===== config.mk =====
export PLATFORM = asap7
export DESIGN_NAME = piso_shift_tx
export DESIGN_NICKNAME = d
export VERILOG_FILES = /design/src/rtl/piso_shift_pkg.sv /design/src/rtl/piso_shift_reg.sv /design/src/rtl/piso_shift_tx.sv
export SDC_FILE = /design/constraint.sdc
export NUM_CORES = 1
export LEC_CHECK = 0
export BUFFER_PORTS_ARGS = -buffer_cell BUFx4_ASAP7_75t_R
export CAP_MARGIN = 20
export CORE_AREA = 1 1 5.1 5.3
export CORNER = TC
export CTS_CLUSTER_DIAMETER = 8
export CTS_CLUSTER_SIZE = 30
export DETAILED_ROUTE_END_ITERATION = 8
export DIE_AREA = 0 0 6.1 6.3
export GPL_TIMING_DRIVEN = 0
export SLEW_MARGIN = 5
export SYNTH_ARGS = -nofsm -noshare
export SYNTH_HDL_FRONTEND = slang
export SYNTH_SLANG_ARGS = --single-unit

===== constraint.sdc =====
# times in ps, capacitances in fF
create_clock -name CLK -period 270 [get_ports CLK]
set_input_delay 13.5 -clock CLK [delete_from_list [all_inputs] [get_ports CLK]]
set_output_delay 13.5 -clock CLK [all_outputs]
set_load 10 [all_outputs]

===== src/rtl/piso_shift_pkg.sv =====
// Shared FSM state encoding and counter sizing for the piso_shift_tx serializer.
package piso_shift_pkg;

  typedef enum logic [1:0] {
    IDLE   = 2'd0,
    SHIFT  = 2'd1,
    PARITY = 2'd2
  } state_e;

  // Bit counter width: ceil(log2(width)), never narrower than one bit.
  function automatic int cnt_width(input int width);
    return (width > 2) ? $clog2(width) : 1;
  endfunction

endpackage


===== src/rtl/piso_shift_reg.sv =====
// Loadable shift register; serial bit is taken straight from the end register bit.
// Latency: loaded word's first bit is visible the cycle after load; load wins over shift.
module piso_shift_reg
  import piso_shift_pkg::*;
#(
  parameter int W         = 3,
  parameter bit MSB_FIRST = 1'b1
) (
  input  logic         clk,
  input  logic         rst_n,
  input  logic         load_i,
  input  logic [W-1:0] load_dat_i,
  input  logic         shift_i,
  output logic         sout_o
);

  logic [W-1:0] sr_q, sr_d;

  // Zeros are shifted in so the register is empty (SOUT=0) once a frame drains.
  always_comb begin
    sr_d = sr_q;
    if (load_i) begin
      sr_d = load_dat_i;
    end else if (shift_i) begin
      sr_d = MSB_FIRST ? {sr_q[W-2:0], 1'b0} : {1'b0, sr_q[W-1:1]};
    end
  end

  always_ff @(posedge clk or negedge rst_n) begin
    if (!rst_n) begin
      sr_q <= '0;
    end else begin
      sr_q <= sr_d;
    end
  end

  assign sout_o = MSB_FIRST ? sr_q[W-1] : sr_q[0];

endmodule


===== src/rtl/piso_shift_tx.sv =====
// Parallel-in serial-out transmitter; optional even parity bit with PISO_SHIFT_TX_PARITY_EN.
// Latency: first bit one cycle after accept; LOAD_READY only in IDLE or on the last bit (no gap).
module piso_shift_tx
  import piso_shift_pkg::*;
#(
  parameter int WIDTH     = 3,
  parameter bit MSB_FIRST = 1'b1
) (
  input  logic             CLK,
  input  logic             RST_N,
  input  logic             LOAD_VALID,
  output logic             LOAD_READY,
  input  logic [WIDTH-1:0] D,
  output logic             SOUT,
  output logic             SVALID,
  output logic             SLAST,
  output logic             BUSY
);

  localparam int            CW       = cnt_width(WIDTH);
  localparam logic [CW-1:0] CNT_INIT = CW'(WIDTH - 1);
  localparam logic [CW-1:0] CNT_ONE  = CW'(1);

`ifdef PISO_SHIFT_TX_PARITY_EN
  localparam int FRAME_W = WIDTH + 1;
`else
  localparam int FRAME_W = WIDTH;
`endif

  state_e              state_q, state_d;
  logic [CW-1:0]       cnt_q, cnt_d;
  logic                svalid_q, svalid_d;
  logic                slast_q, slast_d;
  logic                busy_q, busy_d;
  logic                accept;
  logic [FRAME_W-1:0]  frame_dat;

  // Parity rides in the shift register as the final bit of the frame.
`ifdef PISO_SHIFT_TX_PARITY_EN
  assign frame_dat = MSB_FIRST ? {D, ^D} : {^D, D};
`else
  assign frame_dat = D;
`endif

  assign LOAD_READY = (state_q == IDLE) || (svalid_q && slast_q);
  assign accept     = LOAD_VALID && LOAD_READY;

  always_comb begin
    state_d = state_q;
    cnt_d   = cnt_q;
    slast_d = slast_q;
    if (accept) begin
      state_d = SHIFT;
      cnt_d   = CNT_INIT;
      slast_d = 1'b0;
    end else begin
      case (state_q)
        SHIFT: begin
          if (cnt_q == '0) begin
`ifdef PISO_SHIFT_TX_PARITY_EN
            state_d = PARITY;
            slast_d = 1'b1;
`else
            state_d = IDLE;
            slast_d = 1'b0;
`endif
          end else begin
            cnt_d = cnt_q - CNT_ONE;
`ifdef PISO_SHIFT_TX_PARITY_EN
            slast_d = 1'b0;
`else
            slast_d = (cnt_q == CNT_ONE);
`endif
          end
        end
`ifdef PISO_SHIFT_TX_PARITY_EN
        PARITY: begin
          state_d = IDLE;
          slast_d = 1'b0;
        end
`endif
        default: begin
          state_d = IDLE;
          slast_d = 1'b0;
        end
      endcase
    end
    svalid_d = (state_d != IDLE);
    busy_d   = svalid_d;
  end

  always_ff @(posedge CLK or negedge RST_N) begin
    if (!RST_N) begin
      state_q  <= IDLE;
      cnt_q    <= '0;
      svalid_q <= 1'b0;
      slast_q  <= 1'b0;
      busy_q   <= 1'b0;
    end else begin
      state_q  <= state_d;
      cnt_q    <= cnt_d;
      svalid_q <= svalid_d;
      slast_q  <= slast_d;
      busy_q   <= busy_d;
    end
  end

  piso_shift_reg #(
    .W         (FRAME_W),
    .MSB_FIRST (MSB_FIRST)
  ) u_shift_reg (
    .clk        (CLK),
    .rst_n      (RST_N),
    .load_i     (accept),
    .load_dat_i (frame_dat),
    .shift_i    (svalid_q),
    .sout_o     (SOUT)
  );

  assign SVALID = svalid_q;
  assign SLAST  = slast_q;
  assign BUSY   = busy_q;

endmodule

===== asap7_excerpts/config.mk =====
# Some lines of asap7/config.mk
# The design's config.mk overrides what is set with ?=.
export DONT_USE_CELLS          = *x1p*_ASAP7* *xp*_ASAP7*
export DONT_USE_CELLS          += SDF* ICG*
export PLACE_DENSITY ?= 0.60
export MIN_ROUTING_LAYER       ?= M2
export MIN_CLK_ROUTING_LAYER   ?= M4
export MAX_ROUTING_LAYER       ?= M7

===== asap7_excerpts/tech.lef =====
# Some lines of asap7/lef/asap7_tech_1x_201209.lef
LAYER M2
  TYPE ROUTING ;
  DIRECTION HORIZONTAL ;
  WIDTH 0.018 ;
  PITCH 0.045 0.036 ;
END M2
LAYER M3
  TYPE ROUTING ;
  DIRECTION VERTICAL ;
  PITCH 0.036 ;
  WIDTH 0.018 ;
END M3
LAYER M4
  TYPE ROUTING ;
  DIRECTION HORIZONTAL ;
  PITCH 0.048 ;
  WIDTH 0.024 ;
END M4
LAYER M5
  TYPE ROUTING ;
  DIRECTION VERTICAL ;
  PITCH 0.048 ;
  WIDTH 0.024 ;
END M5
LAYER M6
  TYPE ROUTING ;
  DIRECTION HORIZONTAL ;
  PITCH 0.064 ;
  WIDTH 0.032 ;
END M6
LAYER M7
  TYPE ROUTING ;
  DIRECTION VERTICAL ;
  PITCH 0.064 ;
  WIDTH 0.032 ;
  TYPE ROUTING ;
  DIRECTION VERTICAL ;
END M7
# Some lines of asap7/lef/asap7sc7p5t_28_R_1x_220121a.lef
SITE asap7sc7p5t
  CLASS CORE ;
  SIZE 0.054 BY 0.270 ;
END asap7sc7p5t

===== asap7_excerpts/setRC.tcl =====
# Some lines of asap7/setRC.tcl
# kohm/um and fF/um, for estimates until the routed wires are extracted.
set_layer_rc -layer M2 -resistance 4.62311E-02 -capacitance 1.84542E-01
set_layer_rc -layer M3 -resistance 3.63251E-02 -capacitance 1.53955E-01
set_layer_rc -layer M4 -resistance 2.03083E-02 -capacitance 1.89434E-01
set_layer_rc -layer M5 -resistance 1.93005E-02 -capacitance 1.71593E-01
set_layer_rc -layer M6 -resistance 1.18619E-02 -capacitance 1.76146E-01
set_layer_rc -layer M7 -resistance 1.25311E-02 -capacitance 1.47030E-01
set_wire_rc -signal -resistance 3.23151E-02 -capacitance 1.73323E-01
set_wire_rc -clock -resistance 5.13971E-02 -capacitance 1.44549E-01

===== asap7_excerpts/cells.lib =====
/* An excerpt, not the whole library; the values are those that the flow read. It holds, for a
   selection of cell families, the type with the most instances after synthesis of the first run. It
   also covers part of the worst setup path after synthesis of the first run. Delay tables are given
   for some arcs of that path, cut to the rows and columns near its slews and loads. Where several
   tables fit an arc's edges, the slowest sets its delay; tables that set no delay on this path are
   left out. All files have the units and conditions of the first. Everything else is left out. */
/* asap7/lib/NLDM/asap7sc7p5t_AO_RVT_TT_nldm_211120.lib.gz */
library (asap7sc7p5t_AO_RVT_TT_nldm_211120) {
  delay_model : table_lookup;
  capacitive_load_unit (1,ff);
  leakage_power_unit : "1pW";
  time_unit : "1ps";
  voltage_unit : "1V";
  nom_temperature : 25;
  nom_voltage : 0.7;
  operating_conditions (PVT_0P7V_25C) {
    process : 1;
    temperature : 25;
    voltage : 0.7;
  }
  lu_table_template (delay_template_7x7_x1) {
    variable_1 : input_net_transition;
    variable_2 : total_output_net_capacitance;
  }
  cell (AO21x1_ASAP7_75t_R) {
    area : 0.08748;
    leakage_power () {
      value : 121.333;
    }
    pin (Y) {
      direction : output;
      function : "(A1 * A2) + (B)";
    }
    pin (A1) {
      direction : input;
      capacitance : 0.556025;
      rise_capacitance : 0.556025;
      fall_capacitance : 0.547479;
    }
    pin (A2) {
      direction : input;
      capacitance : 0.57002;
      rise_capacitance : 0.57002;
      fall_capacitance : 0.56961;
    }
    pin (B) {
      direction : input;
      capacitance : 0.570737;
      rise_capacitance : 0.56451;
      fall_capacitance : 0.570737;
    }
  }
  cell (AO32x1_ASAP7_75t_R) {
    area : 0.11664;
    pin (Y) {
      direction : output;
      function : "(A1 * A2 * A3) + (B1 * B2)";
      timing () {
        related_pin : "B1";
        timing_sense : positive_unate;
        timing_type : combinational;
        when : "(A1 * A2 * !A3 * B2)";
        cell_rise (delay_template_7x7_x1) {
          index_1 ("10, 20, 40");
          index_2 ("0.72, 1.44, 2.88");
          values ( \
            "24.3975, 28.3548, 35.023", \
            "27.4928, 31.416, 38.1013", \
            "33.0769, 37.0781, 43.7982" \
          );
        }
      }
    }
    pin (A1) {
      direction : input;
      capacitance : 0.502399;
      rise_capacitance : 0.498511;
      fall_capacitance : 0.502399;
    }
    pin (A2) {
      direction : input;
      capacitance : 0.416872;
      rise_capacitance : 0.416872;
      fall_capacitance : 0.413182;
    }
    pin (A3) {
      direction : input;
      capacitance : 0.465327;
      rise_capacitance : 0.465327;
      fall_capacitance : 0.461051;
    }
    pin (B1) {
      direction : input;
      capacitance : 0.443051;
      rise_capacitance : 0.443051;
      fall_capacitance : 0.443037;
    }
    pin (B2) {
      direction : input;
      capacitance : 0.401133;
      rise_capacitance : 0.401133;
      fall_capacitance : 0.395474;
    }
  }
}
/* asap7/lib/NLDM/asap7sc7p5t_INVBUF_RVT_TT_nldm_220122.lib.gz */
library (asap7sc7p5t_INVBUF_RVT_TT_nldm_211120) {
  lu_table_template (delay_template_7x7_x1) {
    variable_1 : input_net_transition;
    variable_2 : total_output_net_capacitance;
  }
  cell (INVx1_ASAP7_75t_R) {
    area : 0.04374;
    leakage_power () {
      value : 51.1588;
    }
    pin (Y) {
      direction : output;
      function : "!A";
    }
    pin (A) {
      direction : input;
      capacitance : 0.619928;
      rise_capacitance : 0.619928;
      fall_capacitance : 0.619647;
    }
  }
  cell (INVx2_ASAP7_75t_R) {
    area : 0.05832;
    pin (Y) {
      direction : output;
      function : "!A";
      timing () {
        related_pin : "A";
        timing_sense : negative_unate;
        timing_type : combinational;
        cell_rise (delay_template_7x7_x1) {
          index_1 ("40, 80");
          index_2 ("5.76, 11.52");
          values ( \
            "27.8112, 39.6002", \
            "38.1003, 53.869" \
          );
        }
      }
    }
    pin (A) {
      direction : input;
      capacitance : 1.19281;
      rise_capacitance : 1.19281;
      fall_capacitance : 1.19161;
    }
  }
}
/* asap7/lib/NLDM/asap7sc7p5t_OA_RVT_TT_nldm_211120.lib.gz */
library (asap7sc7p5t_OA_RVT_TT_nldm_211120) {
  lu_table_template (delay_template_7x7_x1) {
    variable_1 : input_net_transition;
    variable_2 : total_output_net_capacitance;
  }
  cell (OA21x2_ASAP7_75t_R) {
    area : 0.10206;
    pin (Y) {
      direction : output;
      function : "(A1 * B) + (A2 * B)";
      timing () {
        related_pin : "A1";
        timing_sense : positive_unate;
        timing_type : combinational;
        cell_rise (delay_template_7x7_x1) {
          index_1 ("40, 80, 160");
          index_2 ("1.44, 2.88");
          values ( \
            "31.4207, 35.1185", \
            "39.0918, 42.889", \
            "49.5126, 53.5061" \
          );
        }
      }
    }
    pin (A1) {
      direction : input;
      capacitance : 0.554684;
      rise_capacitance : 0.547145;
      fall_capacitance : 0.554684;
    }
    pin (A2) {
      direction : input;
      capacitance : 0.584891;
      rise_capacitance : 0.583924;
      fall_capacitance : 0.584891;
    }
    pin (B) {
      direction : input;
      capacitance : 0.572654;
      rise_capacitance : 0.572654;
      fall_capacitance : 0.565111;
    }
  }
}
/* asap7/lib/NLDM/asap7sc7p5t_SEQ_RVT_TT_nldm_220123.lib */
library (asap7sc7p5t_SEQ_RVT_TT_nldm_220123) {
  lu_table_template (delay_template_7x7) {
    variable_1 : input_net_transition;
    variable_2 : total_output_net_capacitance;
  }
  cell (DFFASRHQNx1_ASAP7_75t_R) {
    area : 0.37908;
    leakage_power () {
      value : 288.555;
    }
    pin (QN) {
      direction : output;
      function : "IQN";
      timing () {
        related_pin : "CLK";
        timing_sense : non_unate;
        timing_type : rising_edge;
        cell_fall (delay_template_7x7) {
          index_1 ("5, 10, 20");
          index_2 ("2.88, 5.76");
          values ( \
            "67.2161, 80.6453", \
            "68.9454, 82.3745", \
            "72.3062, 85.7377" \
          );
        }
      }
    }
    pin (CLK) {
      direction : input;
      capacitance : 0.462899;
      rise_capacitance : 0.462899;
      fall_capacitance : 0.461096;
    }
    pin (D) {
      direction : input;
      capacitance : 0.561679;
      rise_capacitance : 0.561679;
      fall_capacitance : 0.558755;
    }
    pin (RESETN) {
      direction : input;
      capacitance : 0.73979;
      rise_capacitance : 0.73979;
      fall_capacitance : 0.737324;
    }
    pin (SETN) {
      direction : input;
      capacitance : 1.07945;
      rise_capacitance : 1.07724;
      fall_capacitance : 1.07945;
    }
    ff (IQN,IQNN) {
      clear : "!SETN";
      clocked_on : "CLK";
      next_state : "!D";
      preset : "!RESETN";
    }
  }
}
/* asap7/lib/NLDM/asap7sc7p5t_SIMPLE_RVT_TT_nldm_211120.lib.gz */
library (asap7sc7p5t_SIMPLE_RVT_TT_nldm_211120) {
  cell (NAND2x1_ASAP7_75t_R) {
    area : 0.08748;
    leakage_power () {
      value : 91.2355;
    }
    pin (Y) {
      direction : output;
      function : "(!A) + (!B)";
    }
    pin (A) {
      direction : input;
      capacitance : 0.990183;
      rise_capacitance : 0.990183;
      fall_capacitance : 0.953971;
    }
    pin (B) {
      direction : input;
      capacitance : 0.990331;
      rise_capacitance : 0.988843;
      fall_capacitance : 0.990331;
    }
  }
}

# The excerpt's cells in the synthesized netlist of the first run

Instances and area:

| cell                         | count | area (um^2) |
|---|---|---|
| DFFASRHQNx1                  | 7     | 2.654 |
| INVx1                        | 5     | 0.219 |
| AO21x1                       | 3     | 0.262 |
| NAND2x1                      | 3     | 0.262 |
| AO32x1                       | 2     | 0.233 |
| OA21x2                       | 2     | 0.204 |
| INVx2                        | 1     | 0.058 |
| types not in the excerpt (7) | 8     | 0.831 |
| all cells                    | 31    | 4.724 |

# Cell delays on the worst setup path before layout of the first run

OpenSTA, ideal clock, no wires.

Kind: reg2reg
Clock arrival at the launching flip-flop: 0.0 ps

Arcs:

| cell        | pins      | edge in and out | slew at the input (ps) | output load (fF) | cell delay (ps) |
|---|---|---|---|---|---|
| DFFASRHQNx1 | CLK to QN | rise to fall    | 0.0                    | 3.25             | 67.2 |
| INVx2       | A to Y    | fall to rise    | 40.5                   | 10.55            | 37.8 |
| OA21x2      | A1 to Y   | rise to rise    | 52.0                   | 1.52             | 33.9 |
| AO32x1      | B1 to Y   | rise to rise    | 13.8                   | 0.56             | 24.7 |

Arrival: 163.6 ps
Required time: 248.5 ps
Slack: 84.8 ps

==> results of run 1 <==
## worst reg2reg max path, stage delays in order (launching register included)
cell and delay, ps:
DFFASRHQNx1 85, INVx5 20, OA21x2 28, AO222x2 28
## area by class of cell
class,count,share of cell area [%]
plain buffers,1,0.996
clock buffers,4,3.98
inverters,7,5.18
multi-input cells,15,21.5
flip-flops and latches,7,36.3
well taps,30,12.0
tie cells,7,4.18
repair buffers,12,15.9
## layout by cell type (no fill, tap or decap), drive strengths merged
cell | Yosys | routed
BUF | 1 | 17
DFFASRHQN | 7 | 7
TIEHI | 1 | 7
INV | 7 | 7
AO21 | 3 | 3
NAND2 | 3 | 3
OA21 | 2 | 2
AO32 | 2 | 2
AO222 | 2 | 2
AND3 | 1 | 1
NOR2 | 1 | 1
AND2 | 1 | 1
## worst min path at each step
stage	startpoint	end
6_report	D[0]	u_shift_reg.sr_q[0]$_DFFE_PN0P_
5_1_grt	D[0]	u_shift_reg.sr_q[0]$_DFFE_PN0P_
4_1_cts	D[0]	u_shift_reg.sr_q[0]$_DFFE_PN0P_
3_5_place_dp	RST_N	u_shift_reg.sr_q[1]$_DFFE_PN0P_
3_3_place_gp	RST_N	u_shift_reg.sr_q[2]$_DFFE_PN0P_
2_1_floorplan	RST_N	SLAST$_DFF_PN0_
## per-layer routing
metal	up-vias	wire (um)	global-route usage [%]
M1	140	-	-
M2	204	30	6.01
M3	20	41	5.53
M4	8	9	2.06
M5	0	5	2.07
M6	0	0	0
M7	-	0	0
## Yosys cell counts, drive strengths merged
library cell	n
BUF	1
DFFASRHQN	7
AO32	2
NOR2	1
AO21	3
OA21	2
TIEHI	1
AO222	2
NAND2	3
INV	7
AND3	1
AND2	1
## logic make-up after synthesis
group	Yosys count
compound gates	9
buf+inv	8
flops	7
other cells	1
simple gates	6
## power breakdown
group / switching, W / internal, W / total [W]
Clock: 0.0000114 / 0.0000149 / 0.0000263
Combinational: 0.0000646 / 0.0000420 / 0.000107
Sequential: 0.0000125 / 0.0000459 / 0.0000584
## state kept, by name, indices dropped and copies added, names as in the netlist
name              count
u_shift_reg.sr_q      3
cnt_q                 2
SLAST                 1
state_q               1
## through the flow
step / instance area, um2 / utilization, % / setup WS [ps] / total power, W / instances
detailed placement: 6.88 / 42.0 / 91.3 / 0.000165 / 77
floorplan: 4.99 / - / 84.8 / 0.000140 / 37
global placement: 6.88 / 42.0 / 91.4 / 0.000165 / 77
CTS: 7.32 / 44.6 / 60.1 / 0.000192 / 83
finish: 7.32 / 44.6 / 60.8 / 0.000191 / 83
global route: 7.32 / 44.6 / 54.7 / 0.000197 / 83
==> impl_metrics.csv, run 1 <==
group,metric,value,unit
outcome,outcome,"completed",
synthesis,synthSimpleGateAreaFrac,11.1,%
floorplanning,row_count,15,
worst_setup_path,worstPathArrival,196,ps
synthesis,ys_types,14,
sta,rsz0062_at_grt,"no",
worst_setup_path,cp-endpoint,"SVALID",
clocking,path_clk_slew,15,ps
finish,syn2layout_area_growth,54.9,%
clocking,postCtsSetupBuffers,0,
sta,finalSetupViolCount,0,
global_route,grt_pass1_vias,359,
worst_setup_path,worst_path_largest_cell_delay,85,ps
placed_design,io_buffers,10,
sta,hold_ws,3.84,ps
power,p_per_area,26200,nW/um2
finish,seqCellArea,2.65,um2
floorplanning,fp.dieH,6.30,um
synthesis,synth_compound_area_share,22.2,%
worst_setup_path,ff2ff_setup_slack,93,ps
synthesis,synth_fa_ha_area_share,0,%
sta,slew_violations,0,
synthesis,yosysWarnings,1,
route,drc,0,
synthesis,seq_area_frac_synth,56.2,%
floorplanning,start_util,28.8,%
route,vias,372,
power,leakage,4.47,nW
placed_design,gp_congestion,0.475,
finish,fillers,93,
worst_setup_path,startpoint,"state_q[0]$_DFF_PN0_",
clocking,cts_buffers,3,
worst_setup_path,crit_chain,"INVx5 -> BUFx2 -> BUFx4",
clocking,tritoncts,"built",
route,vias_per_cell,4.48,
synthesis,synth_top_area_share,56.2,%
clocking,hold_buffers,2,
sta,worstMarginPinSlew,67.6,ps
worst_setup_path,worst-path-buf-inv,3,
synthesis,synthXorXnorAreaFrac,0,%
worst_setup_path,regToRegEndpoint,"u_shift_reg.sr_q[2]$_DFFE_PN0P_",
worst_setup_path,crit_fanout,6,
global_route,grt_pass1_wl,145,um
floorplanning,dieWidth,6.10,um
floorplanning,ios,11,
synthesis,synth_area_per_cell,0.152,um2
global_route,grt_overflow,0,
sta,finalCritPeriodShare,77.5,%
sta,min_period,209,ps
floorplanning,die_area,38.4,um2
finish,antenna_cells,0,
global_route,grt_max_degree,8,
worst_setup_path,cp.depth,3,
power,peakVddDrop,4.17,mV
worst_setup_path,r2r_cells,3,
floorplanning,coreArea,16.4,um2
route,antenna_left,0,
worst_setup_path,crit_family,"flip-flops",
global_route,gr-usage-all-layers,3.14,%
clocking,ctsResizeCount,0,
synthesis,ys_ff_latch,7,
clocking,cts_sinks,7,
sta,hold_viol,0,
placed_design,hpwlAfterDp,68.9,um
worst_setup_path,start_kind,"flop",
route,drtIter0Drc,6,
hold_path,hold_class,"in2reg",
synthesis,synth.largest_area_cell,"DFFASRHQNx1",
sta,maxSlewHeadroom,78.9,%
worst_setup_path,critPathRequiredTime,257,ps
synthesis,synth_area_leaders,"DFFASRHQNx1, AO222x2, AO21x1",
synthesis,syn_inst,31,
hold_path,whs_path_depth,2,
route,routed_wl,86,um
sta,tns,0,ps
worst_setup_path,timing.rr.start,"state_q[0]$_DFF_PN0_",
finish,drive_gt1_share,45.3,%
route,first_pass_iters,2,
clocking,insertion_delay,37,ps
clocking,cts_root_buffer,"BUFx2",
worst_setup_path,slowest_stage,"DFFASRHQNx1",
sta,fmax,4780,MHz
finish,multi_input_area,1.57,um2
sta,clock_skew,2.10,ps
flow_run,drv_cap,0,
worst_setup_path,end_kind,"primary output",
route,post_drt_wl_per_cell,1.04,um
clocking,h-tree-depth,1,
synthesis,synth_area,4.72,um2
synthesis,synth_comb_area_leader,"compound AO/OA/AOI/OAI gates",
clocking,clockBufferDepth,2,
finish,nNetsFinal,60,
worst_setup_path,crit_type,"reg2out",
(Power assumes the default switching activity.)
==> run 2, diff against run 1 <==
- clock period: 270 -> 196 ps (I/O delays scaled with it)
==> run 2 against run 1 <==
  * Die area unchanged
  * Combinational power up 50%
  * Clock power up 37%
  * Register-to-register slack worse by 80 ps
  * Sequential share of layout area down 1.2 points
  * First-iteration DRC count up 17%
  * Highest routed layer unchanged
==> impl_metrics.csv, run 2 (synthesized netlist as in run 1, its figures left out) <==
group,metric,value,unit
outcome,outcome,"completed",
route,vias_per_cell,4.50,
clocking,cts_buffers,3,
route,antenna_left,0,
sta,maxSlewHeadroom,83.8,%
global_route,grt_pass1_vias,359,
finish,largestRegisters,"u_shift_reg.sr_q: 3 flops, cnt_q: 2 flops",
worst_setup_path,regToRegEndpoint,"u_shift_reg.sr_q[2]$_DFFE_PN0P_",
placed_design,hpwlAfterDp,68.9,um
placed_design,placed_area,6.88,um2
global_route,grt_pass1_wl,149,um
global_route,grtUsagem4,2.06,%
sta,worstMarginPinSlew,51.8,ps
global_route,grt_overflow,0,
floorplanning,die_area,38.4,um2
clocking,cts_sinks,7,
clocking,tritoncts,"built",
sta,finalCritPeriodShare,97.3,%
power,peakVddDrop,5.64,mV
placed_design,io_buffers,10,
power,p_per_area,36200,nW/um2
power,power,0.000274,W
finish,fillers,96,
finish,syn2layout_area_growth,60.2,%
hold_path,hold_class,"in2async",
route,post_drt_wl_per_cell,1.05,um
global_route,top_usage_layer,"M2",
route,routed-wl-m3,43,um
sta,tns,0,ps
clocking,path_clk_slew,15,ps
worst_setup_path,start_kind,"flop",
clocking,ctsResizeCount,0,
finish,drive_gt1_share,48.2,%
worst_setup_path,timing.rr.start,"state_q[0]$_DFF_PN0_",
floorplanning,row_count,15,
route,drtIter0Drc,7,
worst_setup_path,end_kind,"primary output",
placed_design,pre_cts_slack,17.3,ps
worst_setup_path,ff2ff_setup_slack,13,ps
finish,multi_input_area,1.57,um2
sta,min_period,191,ps
sta,slew_violations,0,
worst_setup_path,critPathRequiredTime,186,ps
sta,rsz0062_at_grt,"no",
route,routed_wl,90,um
route,wl_m4,11,um
finish,seqCellArea,2.65,um2
finish,regMostFlops,"u_shift_reg.sr_q",
global_route,gr-usage-m3,5.78,%
global_route,gr-usage-all-layers,3.24,%
floorplanning,start_util,28.8,%
worst_setup_path,r2r_cells,3,
sta,finalSetupViolCount,0,
sta,clock_skew,2.21,ps
flow_run,drv_cap,0,
sta,hold_viol,0,
route,wl_m2,30,um
global_route,m2_usage,6.22,%
route,vias,387,
power,leakage,4.74,nW
clocking,clockBufferDepth,2,
worst_setup_path,startpoint,"state_q[0]$_DFF_PN0_",
finish,antenna_cells,0,
floorplanning,dieWidth,6.10,um
floorplanning,fp.dieH,6.30,um
placed_design,gp_congestion,0.475,
clocking,cts_root_buffer,"BUFx2",
floorplanning,ios,11,
finish,largest_reg_flops,3,
route,drc,0,
finish,final_common_cell,"BUFx4",
sta,hold_ws,4.30,ps
finish,mostFrequentLayoutCells,"BUFx4, BUFx2, DFFASRHQNx1, TIEHIx1, INVx1",
clocking,insertion_delay,37,ps
worst_setup_path,worstPathArrival,181,ps
finish,fin_area,7.57,um2
finish,nNetsFinal,63,
worst_setup_path,crit_type,"reg2out",
sta,layout_setup_ws,5.28,ps
global_route,grt_max_degree,8,
worst_setup_path,crit_fanout,4,
sta,fmax,5240,MHz
floorplanning,coreArea,16.4,um2
route,first_pass_iters,2,
clocking,h-tree-depth,1,
==> run 2: how the worst max path moves through the flow <==
stage	endpoint	slack [ps]	cells past startpoint
after floorplan	u_shift_reg.sr_q[0]$_DFFE_PN0P_	11	3
after global placement	SLAST$_DFF_PN0_	17	3
after detailed placement	cnt_q[0]$_DFFE_PN0P_	17	3
after CTS	SVALID	2	3
after global routing	SVALID	0.5	3
final	SVALID	5	3
==> run 2: metrics by stage <==
step,std cells,util (%)
3_3_place_gp,77,42.0
5_1_grt,86,46.1
6_report,86,46.1
2_1_floorplan,37,-
3_5_place_dp,77,42.0
4_1_cts,84,45.2
==> run 2: area by class of cell <==
class | instances | share of cell area, %
inverter | 7 | 5.01
buffer | 1 | 0.963
tap | 30 | 11.6
timing repair buffer | 15 | 18.7
clock buffer | 4 | 3.85
tie | 7 | 4.05
sequential | 7 | 35.1
multi-input combinational | 15 | 20.8
==> run 2: per-layer routing <==
layer,part of all wire [%],vias up
M7,0,-
M6,0,0
M5,5.6,0
M4,12,8
M3,48,22
M2,33,211
M1,-,146
==> run 2: power by group <==
group          switching [W]  internal [W]  leakage [nW]  total (W)
clock network      0.0000155     0.0000205         0.273  0.0000360
registers          0.0000148     0.0000632          1.15  0.0000781
logic              0.0000943     0.0000656          3.32   0.000160
==> run 2: worst max-delay path, cell delays in order (launching register included) <==
cell	delay [ps]
DFFASRHQNx1	76
INVx5	15
BUFx2	19
BUFx4	33
==> run 2: what timing repair did <==
item,in CTS,in global routing
pin swaps,0,0
endpoints found under the hold margin,7,1
setup buffers,1,1
hold buffers,2,1
endpoints found under the setup margin,2,1
==> run 3, diff against run 2 <==
- CELL_PAD_IN_SITES_DETAIL_PLACEMENT: default -> 2
- CELL_PAD_IN_SITES_GLOBAL_PLACEMENT: default -> 2
- PLACE_DENSITY_LB_ADDON: default -> 0.1
==> run 3 against run 2 <==
  * Non-clock buffer count is 1 lower
  * Combinational power hardly changed
  * Routed wire length is 22% higher
  * Largest power group unchanged
  * Critical endpoint unchanged
  * Critical path depth stayed put
  * Clock power hardly changed
  * Setup slack better by 4.2 ps
  * Via count is 2.3% lower
  * Die area stayed put
==> impl_metrics.csv, run 3 (synthesized netlist as in run 1, its figures left out) <==
group,metric,value,unit
outcome,outcome,"completed",
sta,rsz0062_at_grt,"no",
route,first_pass_iters,2,
worst_setup_path,startpoint,"state_q[0]$_DFF_PN0_",
sta,fmax,5360,MHz
power,peakVddDrop,5.24,mV
clocking,insertion_delay,37,ps
clocking,cts_buffers,3,
worst_setup_path,end_kind,"primary output",
global_route,grt_pass1_vias,404,
worst_setup_path,worstPathArrival,177,ps
worst_setup_path,worst_path_largest_cell_delay,75,ps
sta,clock_skew,1.67,ps
sta,slew_violations,0,
floorplanning,coreArea,16.4,um2
finish,fin_area,7.49,um2
finish,multi_input_area,1.57,um2
finish,regMostFlops,"u_shift_reg.sr_q",
floorplanning,fp.dieH,6.30,um
finish,syn2layout_area_growth,58.6,%
finish,seqCellArea,2.65,um2
worst_setup_path,crit_family,"flip-flops",
finish,drive_gt1_share,47.3,%
sta,worstMarginPinSlew,52.1,ps
placed_design,hpwlAfterDp,85.3,um
route,post_drt_wl_per_cell,1.29,um
route,vias_per_cell,4.45,
clocking,cts_sinks,7,
global_route,grt_max_degree,8,
clocking,tritoncts,"built",
floorplanning,row_count,15,
sta,tns,0,ps
finish,antenna_cells,0,
route,drtIter0Drc,11,
floorplanning,ios,11,
sta,hold_viol,0,
global_route,grt_overflow,0,
global_route,gr-usage-all-layers,4.07,%
worst_setup_path,crit_chain,"INVx5 -> BUFx2 -> BUFx4f",
placed_design,placed_area,6.88,um2
hold_path,hold_class,"in2async",
finish,mostFrequentLayoutCells,"BUFx4, BUFx2, DFFASRHQNx1, TIEHIx1, INVx1",
finish,largestRegisters,"u_shift_reg.sr_q: 3 flops, cnt_q: 2 flops",
sta,maxSlewHeadroom,83.7,%
power,p_per_area,36200,nW/um2
placed_design,gp_congestion,0.478,
floorplanning,die_area,38.4,um2
clocking,path_clk_slew,15,ps
worst_setup_path,start_kind,"flop",
worst_setup_path,worst-path-buf-inv,3,
route,routed_wl,110,um
worst_setup_path,slowest_stage,"DFFASRHQNx1",
route,antenna_left,0,
route,drc,0,
finish,nNetsFinal,62,
worst_setup_path,crit_type,"reg2out",
worst_setup_path,crit_fanout,6,
clocking,clockBufferDepth,2,
placed_design,io_buffers,10,
floorplanning,start_util,28.8,%
finish,largest_reg_flops,3,
clocking,cts_root_buffer,"BUFx2",
sta,finalCritPeriodShare,95.2,%
floorplanning,dieWidth,6.10,um
sta,finalSetupViolCount,0,
route,vias,378,
global_route,grt_pass1_wl,185,um
finish,final_common_cell,"BUFx4",
power,leakage,4.66,nW
clocking,h-tree-depth,1,
flow_run,drv_cap,0,
worst_setup_path,timing.rr.start,"state_q[0]$_DFF_PN0_",
finish,fillers,120,
worst_setup_path,critPathRequiredTime,186,ps
sta,min_period,187,ps
-- run 3: cell count changes in the layout (fill, tap and decap cells not counted) --
cell and delta:
BUFx3 -1, BUFx4f +1, BUFx4 -1
-- run 3: per-stage QoR --
stage / instances / setup WS (ps) / utilization [%] / hold slack, ps / power [W]
final: 85 / 9.48 / 45.7 / 4.78 / 0.000271
after global routing: 85 / 3.43 / 45.7 / 4.11 / 0.000281
after CTS: 85 / 2.19 / 45.6 / 3.75 / 0.000272
after detailed placement: 77 / 15.3 / 42.0 / 10.9 / 0.000230
after global placement: 77 / 18.9 / 42.0 / 10.8 / 0.000227
after floorplan: 37 / 10.8 / - / -11.4 / 0.000193
-- run 3: area by class of cell --
class | instances | area share, %
sequential | 7 | 35.4
tie | 7 | 4.09
timing repair buffer | 14 | 17.9
multi-input combinational | 15 | 21.0
clock buffer | 4 | 3.89
buffer | 1 | 0.973
tap | 30 | 11.7
inverter | 7 | 5.06
-- run 3: repair_timing --
action	CTS	global route
gates resized for setup	0	1
hold buffers	3	0
endpoints found under the setup margin	2	1
hold endpoints to repair	8	0
setup buffers	1	0
-- run 3: worst min-delay path, stage by stage --
cell and delay (ps):
BUFx2 13, BUFx4 21, BUFx2 27
-- run 3: path summary, 6_finish.rpt --
kind | end | slack, ps | cells past startpoint
max | SVALID | 9 | 3
min in group CLK | u_shift_reg.sr_q[2]$_DFFE_PN0P_ | 8 | 2
min reg2reg | SLAST$_DFF_PN0_ | 74 | 1
max reg2reg | u_shift_reg.sr_q[1]$_DFFE_PN0P_ | 14 | 3
max in group asynchronous | cnt_q[1]$_DFFE_PN0P_ | 177 | 3
min | u_shift_reg.sr_q[2]$_DFFE_PN0P_ | 5 | 3
-- run 3: per-layer routing --
layer  global-route usage, %  wire, um  vias to the layer above
M1                         -         -                      144
M2                      7.07        36                      206
M3                      7.97        57                       19
M4                      2.87         9                        9
M5                      2.18         6                        0
M6                         0         0                        0
M7                         0         0                        -
-- run 3: power breakdown --
| group | internal [W] | switching, W |
|---|---|---|
| Combinational | 0.0000620 | 0.0000948 |
| Clock | 0.0000205 | 0.0000157 |
| Sequential | 0.0000632 | 0.0000149 |
